==> config.mk <==
export PLATFORM = asap7
export DESIGN_NAME = xy_display_sequencer_flat
export DESIGN_NICKNAME = d
export VERILOG_FILES = /design/src/rtl/xy_display_if.sv /design/src/rtl/xy_display_sequencer.sv /design/src/flat_wrapper.sv
export SDC_FILE = /design/constraint.sdc
export NUM_CORES = 1
export LEC_CHECK = 0
export BUFFER_PORTS_ARGS = -buffer_cell BUFx2_ASAP7_75t_R
export CAP_MARGIN = 15
export CORE_ASPECT_RATIO = 0.6
export CORE_MARGIN = 0.5
export CORE_UTILIZATION = 50
export CORNER = BC
export DETAILED_ROUTE_END_ITERATION = 10
export PLACE_DENSITY_LB_ADDON = 0.1
export RECOVER_POWER = 50
export SLEW_MARGIN = 10
export SYNTH_ARGS = -nofsm -noshare
export SYNTH_HDL_FRONTEND = slang
export SYNTH_SLANG_ARGS = --single-unit
==> constraint.sdc <==
# times in ps, capacitances in fF
create_clock -name Clk -period 220 [get_ports Clk]
set_input_delay 22 -clock Clk [delete_from_list [all_inputs] [get_ports Clk]]
set_output_delay 22 -clock Clk [all_outputs]
set_load 10 [all_outputs]
==> src/rtl/xy_display_if.sv <==
// Bundles the processor result registers and the display-side outputs of the XY sequencer.
interface xy_display_if #(
    parameter int FIFO_DEPTH = 4
);
    logic [31:0]                   V0;
    logic [31:0]                   V1;
    logic [31:0]                   X;
    logic [31:0]                   Y;
    logic                          displayXY;
    logic                          Overflow;
    logic [$clog2(FIFO_DEPTH):0]   Count;

    modport master (
        output V0, V1,
        input  X, Y, displayXY, Overflow, Count
    );

    modport slave (
        input  V0, V1,
        output X, Y, displayXY, Overflow, Count
    );
endinterface

==> src/rtl/xy_display_sequencer.sv <==
// Queues each new {V1,V0} result pair and shows it on X/Y for at least DWELL_CYCLES cycles.
// S_IDLE | no pair dwelling, pop as soon as the queue holds one ; S_DWELL | current pair held until the dwell counter reaches 0
module xy_display_sequencer #(
    parameter int DWELL_CYCLES = 4,
    parameter int FIFO_DEPTH   = 4
) (
    input  logic          Clk,
    input  logic          Reset,
    xy_display_if.slave   bus
);
    localparam int PTR_W = $clog2(FIFO_DEPTH);
    localparam int CNT_W = PTR_W + 1;
    localparam int DW_W  = (DWELL_CYCLES > 1) ? $clog2(DWELL_CYCLES) : 1;

    localparam logic [DW_W-1:0]  DWELL_RELOAD = DW_W'(DWELL_CYCLES - 1);
    localparam logic [CNT_W-1:0] CNT_FULL     = CNT_W'(FIFO_DEPTH);
    localparam logic [CNT_W-1:0] CNT_ONE      = CNT_W'(1);
    localparam logic [PTR_W-1:0] PTR_ONE      = PTR_W'(1);
    localparam logic [DW_W-1:0]  DW_ONE       = DW_W'(1);

    typedef enum logic {
        S_IDLE  = 1'b0,
        S_DWELL = 1'b1
    } state_t;

    state_t             r_state;
    state_t             w_state_nxt;

    logic [31:0]        r_prev_v0;
    logic [31:0]        r_prev_v1;
    logic [63:0]        r_mem [FIFO_DEPTH];
    logic [PTR_W-1:0]   r_wr_ptr;
    logic [PTR_W-1:0]   r_rd_ptr;
    logic [CNT_W-1:0]   r_count;
    logic [DW_W-1:0]    r_dwell;
    logic [31:0]        r_x;
    logic [31:0]        r_y;
    logic               r_display;
    logic               r_overflow;

    logic               w_event;
    logic               w_pop;
    logic               w_push;
    logic               w_drop;
    logic [63:0]        w_head;

    assign w_event = (bus.V0 != r_prev_v0) || (bus.V1 != r_prev_v1);
    // A pop on the same edge frees a slot, so a full FIFO can still accept the push.
    assign w_push  = w_event && ((r_count != CNT_FULL) || w_pop);
    assign w_drop  = w_event && !w_push;
    assign w_head  = r_mem[r_rd_ptr];

    always_ff @(posedge Clk or negedge Reset) begin
        if (!Reset) begin
            r_state <= S_IDLE;
        end else begin
            r_state <= w_state_nxt;
        end
    end

    always_comb begin
        w_state_nxt = r_state;
        w_pop       = 1'b0;
        case (r_state)
            S_IDLE: begin
                if (r_count != '0) begin
                    w_pop       = 1'b1;
                    w_state_nxt = S_DWELL;
                end
            end
            S_DWELL: begin
                if (r_dwell == '0) begin
                    if (r_count != '0) begin
                        w_pop = 1'b1;
                    end else begin
                        w_state_nxt = S_IDLE;
                    end
                end
            end
            default: w_state_nxt = S_IDLE;
        endcase
    end

    always_ff @(posedge Clk) begin
        if (w_push) begin
            r_mem[r_wr_ptr] <= {bus.V1, bus.V0};
        end
    end

    always_ff @(posedge Clk or negedge Reset) begin
        if (!Reset) begin
            r_prev_v0  <= '0;
            r_prev_v1  <= '0;
            r_wr_ptr   <= '0;
            r_rd_ptr   <= '0;
            r_count    <= '0;
            r_dwell    <= '0;
            r_x        <= '0;
            r_y        <= '0;
            r_display  <= 1'b0;
            r_overflow <= 1'b0;
        end else begin
            r_prev_v0 <= bus.V0;
            r_prev_v1 <= bus.V1;
            r_display <= w_pop;

            if (w_push) begin
                r_wr_ptr <= r_wr_ptr + PTR_ONE;
            end

            if (w_pop) begin
                r_rd_ptr <= r_rd_ptr + PTR_ONE;
                r_x      <= w_head[63:32];
                r_y      <= w_head[31:0];
                r_dwell  <= DWELL_RELOAD;
            end else if (r_dwell != '0) begin
                r_dwell  <= r_dwell - DW_ONE;
            end

            case ({w_push, w_pop})
                2'b10:   r_count <= r_count + CNT_ONE;
                2'b01:   r_count <= r_count - CNT_ONE;
                default: r_count <= r_count;
            endcase

            if (w_drop) begin
                r_overflow <= 1'b1;
            end
        end
    end

    assign bus.X         = r_x;
    assign bus.Y         = r_y;
    assign bus.displayXY = r_display;
    assign bus.Overflow  = r_overflow;
    assign bus.Count     = r_count;
endmodule

==> src/flat_wrapper.sv <==
// flat-port wrapper written by rule: the top's interface ports become plain ports
module xy_display_sequencer_flat 
#(
    parameter int DWELL_CYCLES = 4,
    parameter int FIFO_DEPTH   = 4
)
  (Clk, Reset, bus_V0, bus_V1, bus_X, bus_Y, bus_displayXY, bus_Overflow, bus_Count);
  xy_display_if #(.FIFO_DEPTH(FIFO_DEPTH)) bus_i ();
  input  logic Clk;
  input  logic Reset;
  input wire logic [$bits(bus_i.V0)-1:0] bus_V0;
  input wire logic [$bits(bus_i.V1)-1:0] bus_V1;
  output wire logic [$bits(bus_i.X)-1:0] bus_X;
  output wire logic [$bits(bus_i.Y)-1:0] bus_Y;
  output wire logic [$bits(bus_i.displayXY)-1:0] bus_displayXY;
  output wire logic [$bits(bus_i.Overflow)-1:0] bus_Overflow;
  output wire logic [$bits(bus_i.Count)-1:0] bus_Count;
  assign bus_i.V0 = bus_V0;
  assign bus_i.V1 = bus_V1;
  assign bus_X = bus_i.X;
  assign bus_Y = bus_i.Y;
  assign bus_displayXY = bus_i.displayXY;
  assign bus_Overflow = bus_i.Overflow;
  assign bus_Count = bus_i.Count;
  xy_display_sequencer #(.DWELL_CYCLES(DWELL_CYCLES), .FIFO_DEPTH(FIFO_DEPTH)) u_core (.Clk(Clk), .Reset(Reset), .bus(bus_i));
endmodule
=== After elaboration in Yosys (flattened, before gate mapping) ===
Memories as Yosys holds them, arrays and structs flattened. A register that Yosys moved wholly into a read port is not among the register bits.
Cells that the tools add are included.

* Memories: 1
* Bits in registers: 76
* Input bits: 66
* Bits in writable memories: 256
* Output and inout bits: 69

* Bitwise gates (word level): 1
* Equality and inequality tests: 5
* Add/subtract/negate cells: 5
* Multiplexer cells: 10
* Reductions and logical operators: 11

{| class="wikitable"
|+ Memories
! memory !! words !! width !! rd ports !! clocked after memory_dff !! wr ports !! RTL line !! RTL
|-
| u_core.r_mem || 4 || 64 || 1 || 1 || 1 || xy_display_sequencer.sv:31 || <nowiki>logic [63:0] r_mem [FIFO_DEPTH];</nowiki>
|}

{| class="wikitable"
|+ Operators with widths
! operator !! count
|-
| != test 32 bit || 2
|-
| one-hot mux 3 bit (2 select lines) || 1
|-
| nonzero test 2 bit || 3
|-
| 2-to-1 mux 1 bit || 5
|-
| adder 2 x 1 -> 2 bit (second input constant) || 2
|-
| 2-to-1 mux 2 bit || 2
|-
| one-hot mux 1 bit (2 select lines) || 2
|-
| adder 3 x 1 -> 3 bit (second input constant) || 1
|-
| != test 3 bit (second input constant) || 1
|-
| nonzero test 3 bit || 1
|-
| subtractor 3 x 1 -> 3 bit (second input constant) || 1
|-
| equality test 2 x 1 -> 1 bit (second input constant) || 1
|-
| equality test 2 bit (second input constant) || 1
|-
| logical AND 1 bit || 2
|-
| zero test 1 bit || 2
|-
| zero test 2 bit || 1
|-
| logical OR 1 bit || 2
|-
| subtractor 2 x 1 -> 2 bit (second input constant) || 1
|-
| inverter 1 bit || 1
|}

=== Logic depth before layout (Yosys ltp) ===
Gate-level depths: netlist (run 1).

* Word-level depth: 8
* Mapped depth: 9

=== Worst setup path before layout (run 1) ===
Ideal clock, no wire load.

* Path kind: register -> register
* Start: register u_core.r_count[2] (netlist: u_core.bus.Count[2])
* End: memory u_core.r_mem[3][10]
* Setup time: 15.0 ps
* Path slack: -17.0 ps
* Buffers on the path: 2
* Stages on the path, launching flop included: 9
* Data arrival time: 221.9 ps
* Path through: DFFASRHQNx1 INVx1 AND4x2 OR3x4 AO21x2 BUFx12f BUFx12f NAND2x1 OA21x2

* Longest elaborated chain between the ends: 8
* Elaborated cells between the ends (all ways): 9

{| class="wikitable"
|+ Ends and longest elaborated chain
! what !! RTL line !! RTL
|-
| from (decl) || xy_display_sequencer.sv:34 || <nowiki>logic [CNT_W-1:0] r_count;</nowiki>
|-
| from (signal assigned) || xy_display_sequencer.sv:121 || <nowiki>2'b10: r_count <= r_count + CNT_ONE;</nowiki>
|-
| from (signal assigned) || xy_display_sequencer.sv:122 || <nowiki>2'b01: r_count <= r_count - CNT_ONE;</nowiki>
|-
| from (signal assigned) || xy_display_sequencer.sv:123 || <nowiki>default: r_count <= r_count;</nowiki>
|-
| nonzero test 3 bit || xy_display_sequencer.sv:66, xy_display_sequencer.sv:73 ||
|-
| 2-to-1 mux 1 bit || xy_display_sequencer.sv:66, xy_display_sequencer.sv:73 ||
|-
| 2-to-1 mux 1 bit || xy_display_sequencer.sv:72 || <nowiki>if (r_dwell == '0) begin</nowiki>
|-
| one-hot mux 1 bit (2 select lines) || xy_display_sequencer.sv:64 || <nowiki>case (r_state)</nowiki>
|-
| logical OR 1 bit * || xy_display_sequencer.sv:49 || <nowiki>assign w_push = w_event && ((r_count != CNT_FULL) || w_pop);</nowiki>
|-
| logical AND 1 bit * || xy_display_sequencer.sv:49 ||
|-
| 2-to-1 mux 1 bit * || xy_display_sequencer.sv:85 || <nowiki>if (w_push) begin</nowiki>
|-
| 2-to-1 mux 1 bit (not written as such) * || xy_display_sequencer.sv:86 || <nowiki>r_mem[r_wr_ptr] <= {bus.V1, bus.V0};</nowiki>
|-
| to (decl) || xy_display_sequencer.sv:31 ||
|}

Mark *: on every way between the ends. The rest lies on a longest branch, timed or not.

=== Worst setup path after layout (run 1) ===
* Start: register u_core.r_prev_v0[14]
* End: memory u_core.r_mem[2][4]

* Longest elaborated chain between the ends: 5

{| class="wikitable"
|+ Ends and longest elaborated chain
! what !! RTL line !! RTL
|-
| from (decl) || xy_display_sequencer.sv:29 || <nowiki>logic [31:0] r_prev_v0;</nowiki>
|-
| from (signal assigned) || xy_display_sequencer.sv:103 || <nowiki>r_prev_v0 <= bus.V0;</nowiki>
|-
| != test 32 bit || xy_display_sequencer.sv:47 || <nowiki>assign w_event = (bus.V0 != r_prev_v0) || (bus.V1 != r_prev_v1);</nowiki>
|-
| logical OR 1 bit || xy_display_sequencer.sv:47 ||
|-
| logical AND 1 bit || xy_display_sequencer.sv:49 ||
|-
| 2-to-1 mux 1 bit || xy_display_sequencer.sv:85 ||
|-
| 2-to-1 mux 1 bit (not written as such) || xy_display_sequencer.sv:86 ||
|}

Every way passes these cells.

==> results.toml, run 1 <==
[route]
viasPerCell = 7.41
vias = 18000
ant_nets = 0
wl_m4_um = 740
routedWlPerCell_um = 2.59
drcViolationCount = 0
drtPass1Iterations = 4
drt_iter0_drc = 419
wirelength_mm = 6.28
wl_m3_mm = 2.77
wl_m2_mm = 2.64

[cells_and_area]
final_common_cell = "BUFx2"
diodes = 0
area_growth_syn_to_layout_pct = 25.2
drive_above_1_share_pct = 48.0
layout_common_cells = "405 x BUFx2, 323 x NAND2x1, 273 x OA21x2, 256 x DFFHQNx1"
nets = 2319

[synthesis]
yosys.area.top_type_share_pct = 29.5
synth_seq_cells = 396
seq_area_frac_synth_pct = 50.4
ys_types = 28
synth_cells = 1645
yosysWarnings = 1
postSynthAreaPerCell_um2 = 0.154
synth_top_area_cell = "DFFHQNx1"
netlist_area_um2 = 253
synth_area_leaders = "DFFHQNx1 29%, DFFASRHQNx1 21%, NAND2x1 12%, OA21x2 11%, XOR2x2 4.1%"

[placement]
place.gp.congestion = 0.572
io_buffers = 134
hpwl_mm = 3.83
pre_cts_ws_ps = -36.0

[floorplanning]
die_h_um = 18.4
initial_core_util_pct = 50.5
fp.dieArea_um2 = 554
dieWidth_um = 30.1
row_count = 64
pin_count = 135
coreArea_um2 = 501

[pwr]
p_int_uw = 3940
power_density_nw_per_um2 = 17000
combPwrFrac_pct = 13.5
p_sw_uw = 1430
p_clk_share_pct = 36.9
switching_share_pct = 26.7
pwr-share-seq_pct = 49.6
ir_drop_mv = 7.89
power_leakage_uw = 0.220

[timing]
rsz0062_at_grt = "true"
fin_crit_sh_pct = 118
fmax_ghz = 3.84
holdWs_ps = 2.23
fin_ws_ps = -40.7
slew_violations = 0
tns_ps = -8714
period_minus_slack_ps = 261
maxSlewHeadroom_pct = 55.5
setup_violations = 263
tightestPinTransition_ps = 142
finalHoldViolCount = 0
skew_ps = 11.4

[grt]
grt_max_degree = 79
first_global_vias = 15800
grt_pass1_wl_mm = 9.18
grt_overflow = 0
grtUsagem3_pct = 24.5
top_usage_layer = "M2"
grt_use_m2_pct = 35.9
m4_usage_pct = 3.69
grt_use_total_pct = 13.4

[hold_path]
whs_path_depth = 5
hp-class = "input port to register"

[critical_path]
cp.arrival_ps = 326
r2r_setup_slack_ps = -41
cp-start-kind = "register"
worstSetupPathType = "register to register"
cp.required_ps = 285
r2r_cells = 9
end_kind = "register"
crit_fanout = 9

[outcome]
violations = "negative setup slack"
status = "complete, but fails checks"

[run]
cap_violations = 0

[clock_network]
cts_buffers = 20
tritoncts = "built"
cts-root-buf = "BUFx8"
clk_path_buf_depth = 3
clkSinkCount = 396
clock_latency_ps = 73
htreeDepth = 1
path_clk_slew_ps = 19
area by class of cell:
class | instances | area, um2
fillers | 2567 | 184
inverters | 107 | 4.77
tie cells | 140 | 6.12
clock inverters | 5 | 0.816
flip-flops and latches | 396 | 128
well taps | 161 | 4.69
clock buffers | 31 | 7.73
multi-input cells | 1031 | 108
repair buffers | 557 | 57.3
kinds of logic (layout without fill, tap and decap cells):
kind of cell,Yosys count,count (layout),share of synthesized area (%)
simple gates,520,521,18.4
compound gates,439,439,18.7
flops,396,396,50.4
buf+inv,218,700,7.95
xor+xnor,71,71,4.50
other cells,1,140,0.0173
timing repair:
action	CTS	global route
endpoints found under the setup margin	276	308
resized for setup	144	42
setup buffers	8	5
hold endpoints to repair	440	1
pin swaps	10	6
cloned	21	10
hold buffers	218	1
per-layer routing:
layer | part of all wire (%) | vias up
M1 | - | 6504
M2 | 42 | 10200
M3 | 44 | 1163
M4 | 12 | 142
M5 | 2.0 | 2
M6 | 0.080 | 0
M7 | 0 | -
path summary, 6_finish.rpt:
kind / start / to
max: u_core.r_prev_v0[14] / u_core.r_mem[2][4]
min: bus_V1[22] / u_core.r_mem[3][54]
max reg2reg: u_core.r_prev_v0[14] / u_core.r_mem[2][4]
min reg2reg: u_core.r_mem[1][34] / u_core.r_mem[1][34]
max in group asynchronous: Reset / u_core.bus.Y[22]
min in group asynchronous: Reset / u_core.bus.displayXY
critical path, cell delays in order (launching register included):
cell	delay, ps
DFFASRHQNx1	42
XOR2x2	27
AND4x1	22
AND5x1	30
AND4x2	33
AO21x2	28
BUFx12f	18
BUFx6f	21
NAND2x1	7
OA21x2	13
stage by stage:
stage               util (%)  std cells  total power (uW)  instance area, um2
global placement        55.2       2130              3360                 277
floorplan                  -       1784              3170                 259
finish                  63.2       2428              5370                 317
global route            63.2       2428              5480                 317
CTS                     62.6       2413              5380                 314
detailed placement      55.2       2130              3360                 277
Yosys cell counts (all sizes together):
cell       count
OR4            1
XOR2          64
OAI21         14
AO221         35
AND4          46
OA211         32
AO21          35
AND3           3
AO22           1
TIEHI          1
INV          107
XNOR2          7
OR3           33
OA21         273
NOR2           2
AND5           9
NAND2        361
DFFHQN       256
DFFASRHQN    140
AND2          64
BUF          111
OR2            1
AOI21         49
state kept, by name (all words and copies together), names as in the netlist:
signal,count
u_core.r_mem,256
u_core.bus.X,32
u_core.bus.Y,32
u_core.r_prev_v0,32
u_core.r_prev_v1,32
u_core.bus.Count,3
u_core.r_dwell,2
u_core.r_rd_ptr,2
u_core.r_wr_ptr,2
u_core.bus.Overflow,1
u_core.bus.displayXY,1
u_core.r_state,1
power by group through the flow:
stage | Sequential [uW] | Combinational, uW | Clock, uW
after floorplan | 2720 | 449 | 0
after global placement | 2730 | 631 | 0
after detailed placement | 2730 | 633 | 0
after CTS | 2670 | 730 | 1990
after global routing | 2670 | 754 | 2050
final | 2660 | 727 | 1980
(Power assumes the default switching activity.)
==> run 2: changes to the inputs <==
Clock period 220 ps to 256 ps, I/O delays scaled along.
==> run 2 against run 1 <==
Clock power decreased by 17%. Cell count decreased by 3.3%. Design area decreased by 5.6%. First-iteration DRC count decreased by 15%. Critical path depth decreased by 1. Combinational power decreased by 17%. The run still ends with negative setup slack unresolved. Highest routed layer is now M5. Critical endpoint is now u_core.bus.Count[2].
==> results.toml, run 2 (same netlist as run 1, synthesis figures left out) <==
[pwr]
ir_drop_mv = 7.58
power_leakage_uw = 0.186
power_density_nw_per_um2 = 15200
p_total_uw = 4550

[route]
drcViolationCount = 0
vias = 17500
routedWlPerCell_um = 2.51
ant_nets = 0
drt_iter0_drc = 357
drtPass1Iterations = 4
viasPerCell = 7.47
wirelength_mm = 5.90

[grt]
grt_overflow = 0
first_global_vias = 15200
grt_max_degree = 62
grt_use_total_pct = 12.4
grt_pass1_wl_mm = 8.59

[floorplanning]
row_count = 64
dieWidth_um = 30.1
initial_core_util_pct = 50.5
coreArea_um2 = 501
pin_count = 135
die_h_um = 18.4
fp.dieArea_um2 = 554

[clock_network]
cts-root-buf = "BUFx8"
tritoncts = "built"
cts_buffers = 19
clkSinkCount = 396
clk_path_buf_depth = 3
clock_latency_ps = 72
path_clk_slew_ps = 18
htreeDepth = 1

[critical_path]
crit_path_cell_trace = "XOR2x2, AND4x1, AND5x1, AND4x2, BUFx3, AND5x1, AO21x1, XNOR2x2"
crit_cells = 8
end_kind = "register"
cp.required_ps = 307
crit_fanout = 5
worstSetupPathType = "register to register"
crit_family = "simple AND/OR/NAND/NOR gates"
cp.arrival_ps = 313
cp_slowest_cell = "DFFASRHQNx1"
worst-path-buf-inv = 1
path_common_cell = "AND5x1"
cp-start-kind = "register"
r2r_cells = 8
max_stage_delay_ps = 43

[timing]
setup_violations = 60
fmax_ghz = 3.82
fin_crit_sh_pct = 102
maxSlewHeadroom_pct = 25.3
rsz0062_at_grt = "true"
skew_ps = 10.1
finalHoldViolCount = 0
slew_violations = 0
fin_ws_ps = -5.70
tightestPinTransition_ps = 239
period_minus_slack_ps = 262

[outcome]
violations = "negative setup slack"
status = "complete, but fails checks"

[hold_path]
whs_path_depth = 4
hp-class = "input port to register"

[cells_and_area]
drive_above_1_share_pct = 44.2
fillers = 2585
nets = 2239
largest_reg_flops = 256
largest-register = "u_core.r_mem"
area_growth_syn_to_layout_pct = 18.1
final_common_cell = "BUFx2"
diodes = 0
layout_common_cells = "390 x BUFx2, 361 x NAND2x1, 273 x OA21x2, 256 x DFFHQNx1"

[placement]
place.gp.congestion = 0.555
io_buffers = 134
pre_cts_ws_ps = -4.56
hpwl_mm = 3.62

[run]
cap_violations = 0
run 2: repair_timing:
item,4_1_cts,5_1_grt
pin swaps,3,10
hold endpoints to repair,362,7
hold buffers,207,7
gates cloned,0,13
setup buffers,2,10
gates resized for setup,2,56
endpoints found under the setup margin,44,153
run 2: path summary, 6_finish.rpt:
| path | startpoint | endpoint | slack (ps) |
|---|---|---|---|
| max | u_core.r_prev_v1[1] | u_core.bus.Count[2] | -6 |
| min | bus_V1[23] | u_core.r_prev_v1[23] | 2 |
| max reg2reg | u_core.r_prev_v1[1] | u_core.bus.Count[2] | -6 |
| min reg2reg | u_core.r_mem[1][18] | u_core.r_mem[1][18] | 44 |
| max in group asynchronous | Reset | u_core.r_prev_v0[12] | 140 |
| min in group asynchronous | Reset | u_core.bus.X[12] | 33 |
run 2: worst register-to-register path: cells and delay by family, from the launching register on:
family | cells | stage delay (ps)
XOR/XNOR | 2 | 50
AO/OA/AOI/OAI | 1 | 14
buffers and inverters | 1 | 18
AND/OR/NAND/NOR | 4 | 115
flip-flops | 1 | 43
run 2: power breakdown:
group / total, uW / switching [uW] / leakage, uW / internal (uW)
sequential: 2290 / 82.6 / 0.0553 / 2200
combinational: 606 / 290 / 0.123 / 317
clock: 1650 / 813 / 0.00776 / 842
run 2: through the flow:
| step | setup TNS, ps | instance area (um2) | utilization (%) | hold WS (ps) | std cells |
|---|---|---|---|---|---|
| after detailed placement | -77.7 | 270 | 53.9 | 33.3 | 2074 |
| after floorplan | 0 | 259 | - | 8.70 | 1784 |
| after global placement | -59.1 | 270 | 53.9 | 33.2 | 2074 |
| after global routing | -480 | 299 | 59.7 | 0.0226 | 2347 |
| after CTS | -0.571 | 294 | 58.6 | 0.115 | 2317 |
| final | -117 | 299 | 59.7 | 2.21 | 2347 |
run 2: per-layer routing:
layer,share of wire [%],track usage [%],wire (um)
M2,43,34.2,2530
M6,0,0,0
M7,0,0,0
M4,11,2.62,660
M3,44,22.9,2620
M5,1.6,1.21,92
run 2: layout make-up:
cell class	instances	area (um2)	area share (%)
clock inverters	4	0.365	0.122
clock buffers	30	7.64	2.55
inverters	107	4.72	1.58
tie cells	140	6.12	2.05
multi-input cells	1030	105	35.2
repair buffers	479	42.5	14.2
well taps	161	4.69	1.57
flip-flops and latches	396	128	42.7
==> run 3: changes to the inputs <==
==> constraint.sdc (replaced) <==
# times in ps, capacitances in fF
create_clock -name Clk -period 256 [get_ports Clk]
set_input_delay 12.8 -clock Clk [delete_from_list [all_inputs] [get_ports Clk]]
set_output_delay 12.8 -clock Clk [all_outputs]
set_load 10 [all_outputs]
==> run 3 against run 2 <==
The run still ends with negative setup slack unresolved. Maximum frequency shrank 4.3%. Highest routed layer unchanged. Routed wire length increased by 7.3%. Global-route usage increased by 0.67 points. Register-to-register slack worse by 12 ps. Clock skew down 0.37 ps. Die area unchanged. Cell count up 4.1%. Combinational power increased by 5.0%. Critical path type unchanged. Total power rose by 2.5%. Utilization is 2.5 points higher. Via count up 3.7%.
==> results.toml, run 3 (same netlist as run 1, synthesis figures left out) <==
[timing]
maxSlewHeadroom_pct = 31.1
rsz0062_at_grt = "true"
fmax_ghz = 3.66
setup_violations = 233
fin_ws_ps = -17.5
tightestPinTransition_ps = 221
slew_violations = 0
finalHoldViolCount = 0
fin_crit_sh_pct = 107
skew_ps = 9.74
period_minus_slack_ps = 274

[route]
drcViolationCount = 0
drtPass1Iterations = 4
vias = 18200
ant_nets = 0
viasPerCell = 7.44
wl_m3_mm = 2.76
wl_m2_mm = 2.62
wl_m4_um = 848
wirelength_mm = 6.33
routedWlPerCell_um = 2.59
drt_iter0_drc = 323

[cells_and_area]
final_common_cell = "BUFx2"
diodes = 0
nets = 2335
drive_above_1_share_pct = 47.1
largest-register = "u_core.r_mem"
layout_common_cells = "460 x BUFx2, 351 x NAND2x1, 273 x OA21x2, 256 x DFFHQNx1"
largest_reg_flops = 256
area_growth_syn_to_layout_pct = 23.1

[pwr]
ir_drop_mv = 7.23
power_density_nw_per_um2 = 15000
power_leakage_uw = 0.204
p_total_uw = 4660

[floorplanning]
die_h_um = 18.4
fp.dieArea_um2 = 554
pin_count = 135
initial_core_util_pct = 50.5
dieWidth_um = 30.1
coreArea_um2 = 501
row_count = 64

[clock_network]
clk_path_buf_depth = 3
path_clk_slew_ps = 16
clkSinkCount = 396
tritoncts = "built"
cts-root-buf = "BUFx8"
cts_buffers = 20
htreeDepth = 1
clock_latency_ps = 72

[hold_path]
hp-class = "input port to register"

[placement]
hpwl_mm = 3.77
io_buffers = 134
place.gp.congestion = 0.553
pre_cts_ws_ps = -5.52

[critical_path]
worstSetupPathType = "register to register"
cp.required_ps = 318
cp-start-kind = "register"
cp_slowest_cell = "DFFASRHQNx1"
max_stage_delay_ps = 41
crit_path_cell_trace = "XOR2x2, AND4x1, AND5x1, AND4x2, AO21x2, BUFx12f, OA21x2"
cp.arrival_ps = 335
end_kind = "register"
crit_fanout = 26

[grt]
m4_usage_pct = 3.27
grt_use_total_pct = 13.1
grt_overflow = 0
top_usage_layer = "M2"
first_global_vias = 15400
grt_pass1_wl_mm = 8.97
grtUsagem3_pct = 23.1
grt_max_degree = 53
grt_use_m2_pct = 36.5

[outcome]
status = "complete, but fails checks"
violations = "negative setup slack"

[run]
cap_violations = 0
## run 3: cell types whose count changed in the layout (fill, tap and decap cells not counted), moves of 2 or more
| cell | before | now |
|---|---|---|
| NAND2x1 | 361 | 351 |
| BUFx4f | 7 | 4 |
| BUFx2 | 390 | 460 |
| BUFx12f | 18 | 34 |
| BUFx16f | 17 | 20 |
| BUFx3 | 31 | 29 |
| BUFx12 | 2 | 4 |
| NAND2x2 | 0 | 10 |
| BUFx6f | 36 | 46 |
## run 3: cell type report
cell class | instances | area [um2]
fill | 2564 | 189
sequential | 396 | 128
multi-input combinational | 1030 | 106
timing repair buffer | 574 | 53.5
clock buffer | 30 | 8.06
tie | 140 | 6.12
inverter | 107 | 4.72
tap | 161 | 4.69
clock inverter | 6 | 0.714
## run 3: path summary, 6_finish.rpt
kind / startpoint / end / slack (ps) / cells past startpoint
min: bus_V0[31] / u_core.r_mem[2][31] / 4 / 5
min in group asynchronous: Reset / u_core.r_prev_v1[8] / 25 / 6
max reg2reg: u_core.r_prev_v0[20] / u_core.r_mem[1][0] / -18 / 7
min reg2reg: u_core.r_dwell[0] / u_core.r_dwell[1] / 44 / 1
max: u_core.r_prev_v0[20] / u_core.r_mem[1][0] / -18 / 7
max in group asynchronous: Reset / u_core.r_prev_v0[20] / 154 / 6
## run 3: power breakdown
part / leakage [uW] / total, uW / switching (uW) / internal (uW)
registers: 0.0553 / 2290 / 84.4 / 2200
logic: 0.141 / 636 / 299 / 337
clock network: 0.00839 / 1740 / 837 / 901
total: 0.204 / 4660 / 1220 / 3440
## run 3: repair_timing
action,in CTS,in global routing
endpoints found under the hold margin,372,1
setup buffers,7,14
resized for setup,28,96
hold buffers,280,1
setup endpoints to repair,82,249
pin swaps,4,19
gates cloned,4,20
## run 3: layer usage
layer  vias to the layer above  part of all wire, %
M7                           -                    0
M6                           0                    0
M5                           0                  1.7
M4                         139                   13
M3                        1320                   44
M2                       10200                   41
M1                        6535                    -
## run 3: metrics by stage
| step | instances | TNS [ps] | hold slack (ps) | util, % | instance area (um2) |
|---|---|---|---|---|---|
| 6_report | 2444 | -1655 | 3.71 | 62.2 | 312 |
| 4_1_cts | 2411 | -223 | 0.00266 | 60.7 | 304 |
| 3_3_place_gp | 2084 | -75.7 | 21.1 | 54.2 | 272 |
| 5_1_grt | 2444 | -2191 | 1.44 | 62.2 | 312 |
| 3_5_place_dp | 2084 | -206 | 21.1 | 54.2 | 272 |
| 2_1_floorplan | 1784 | 0 | -4.10 | - | 259 |
## run 3: worst max-delay path: cells and delay by family, from the launching register on
kind	cells	cell delay, ps
simple gates	3	94
buf+inv	1	16
flops	1	41
compound gates	2	54
xor+xnor	1	30
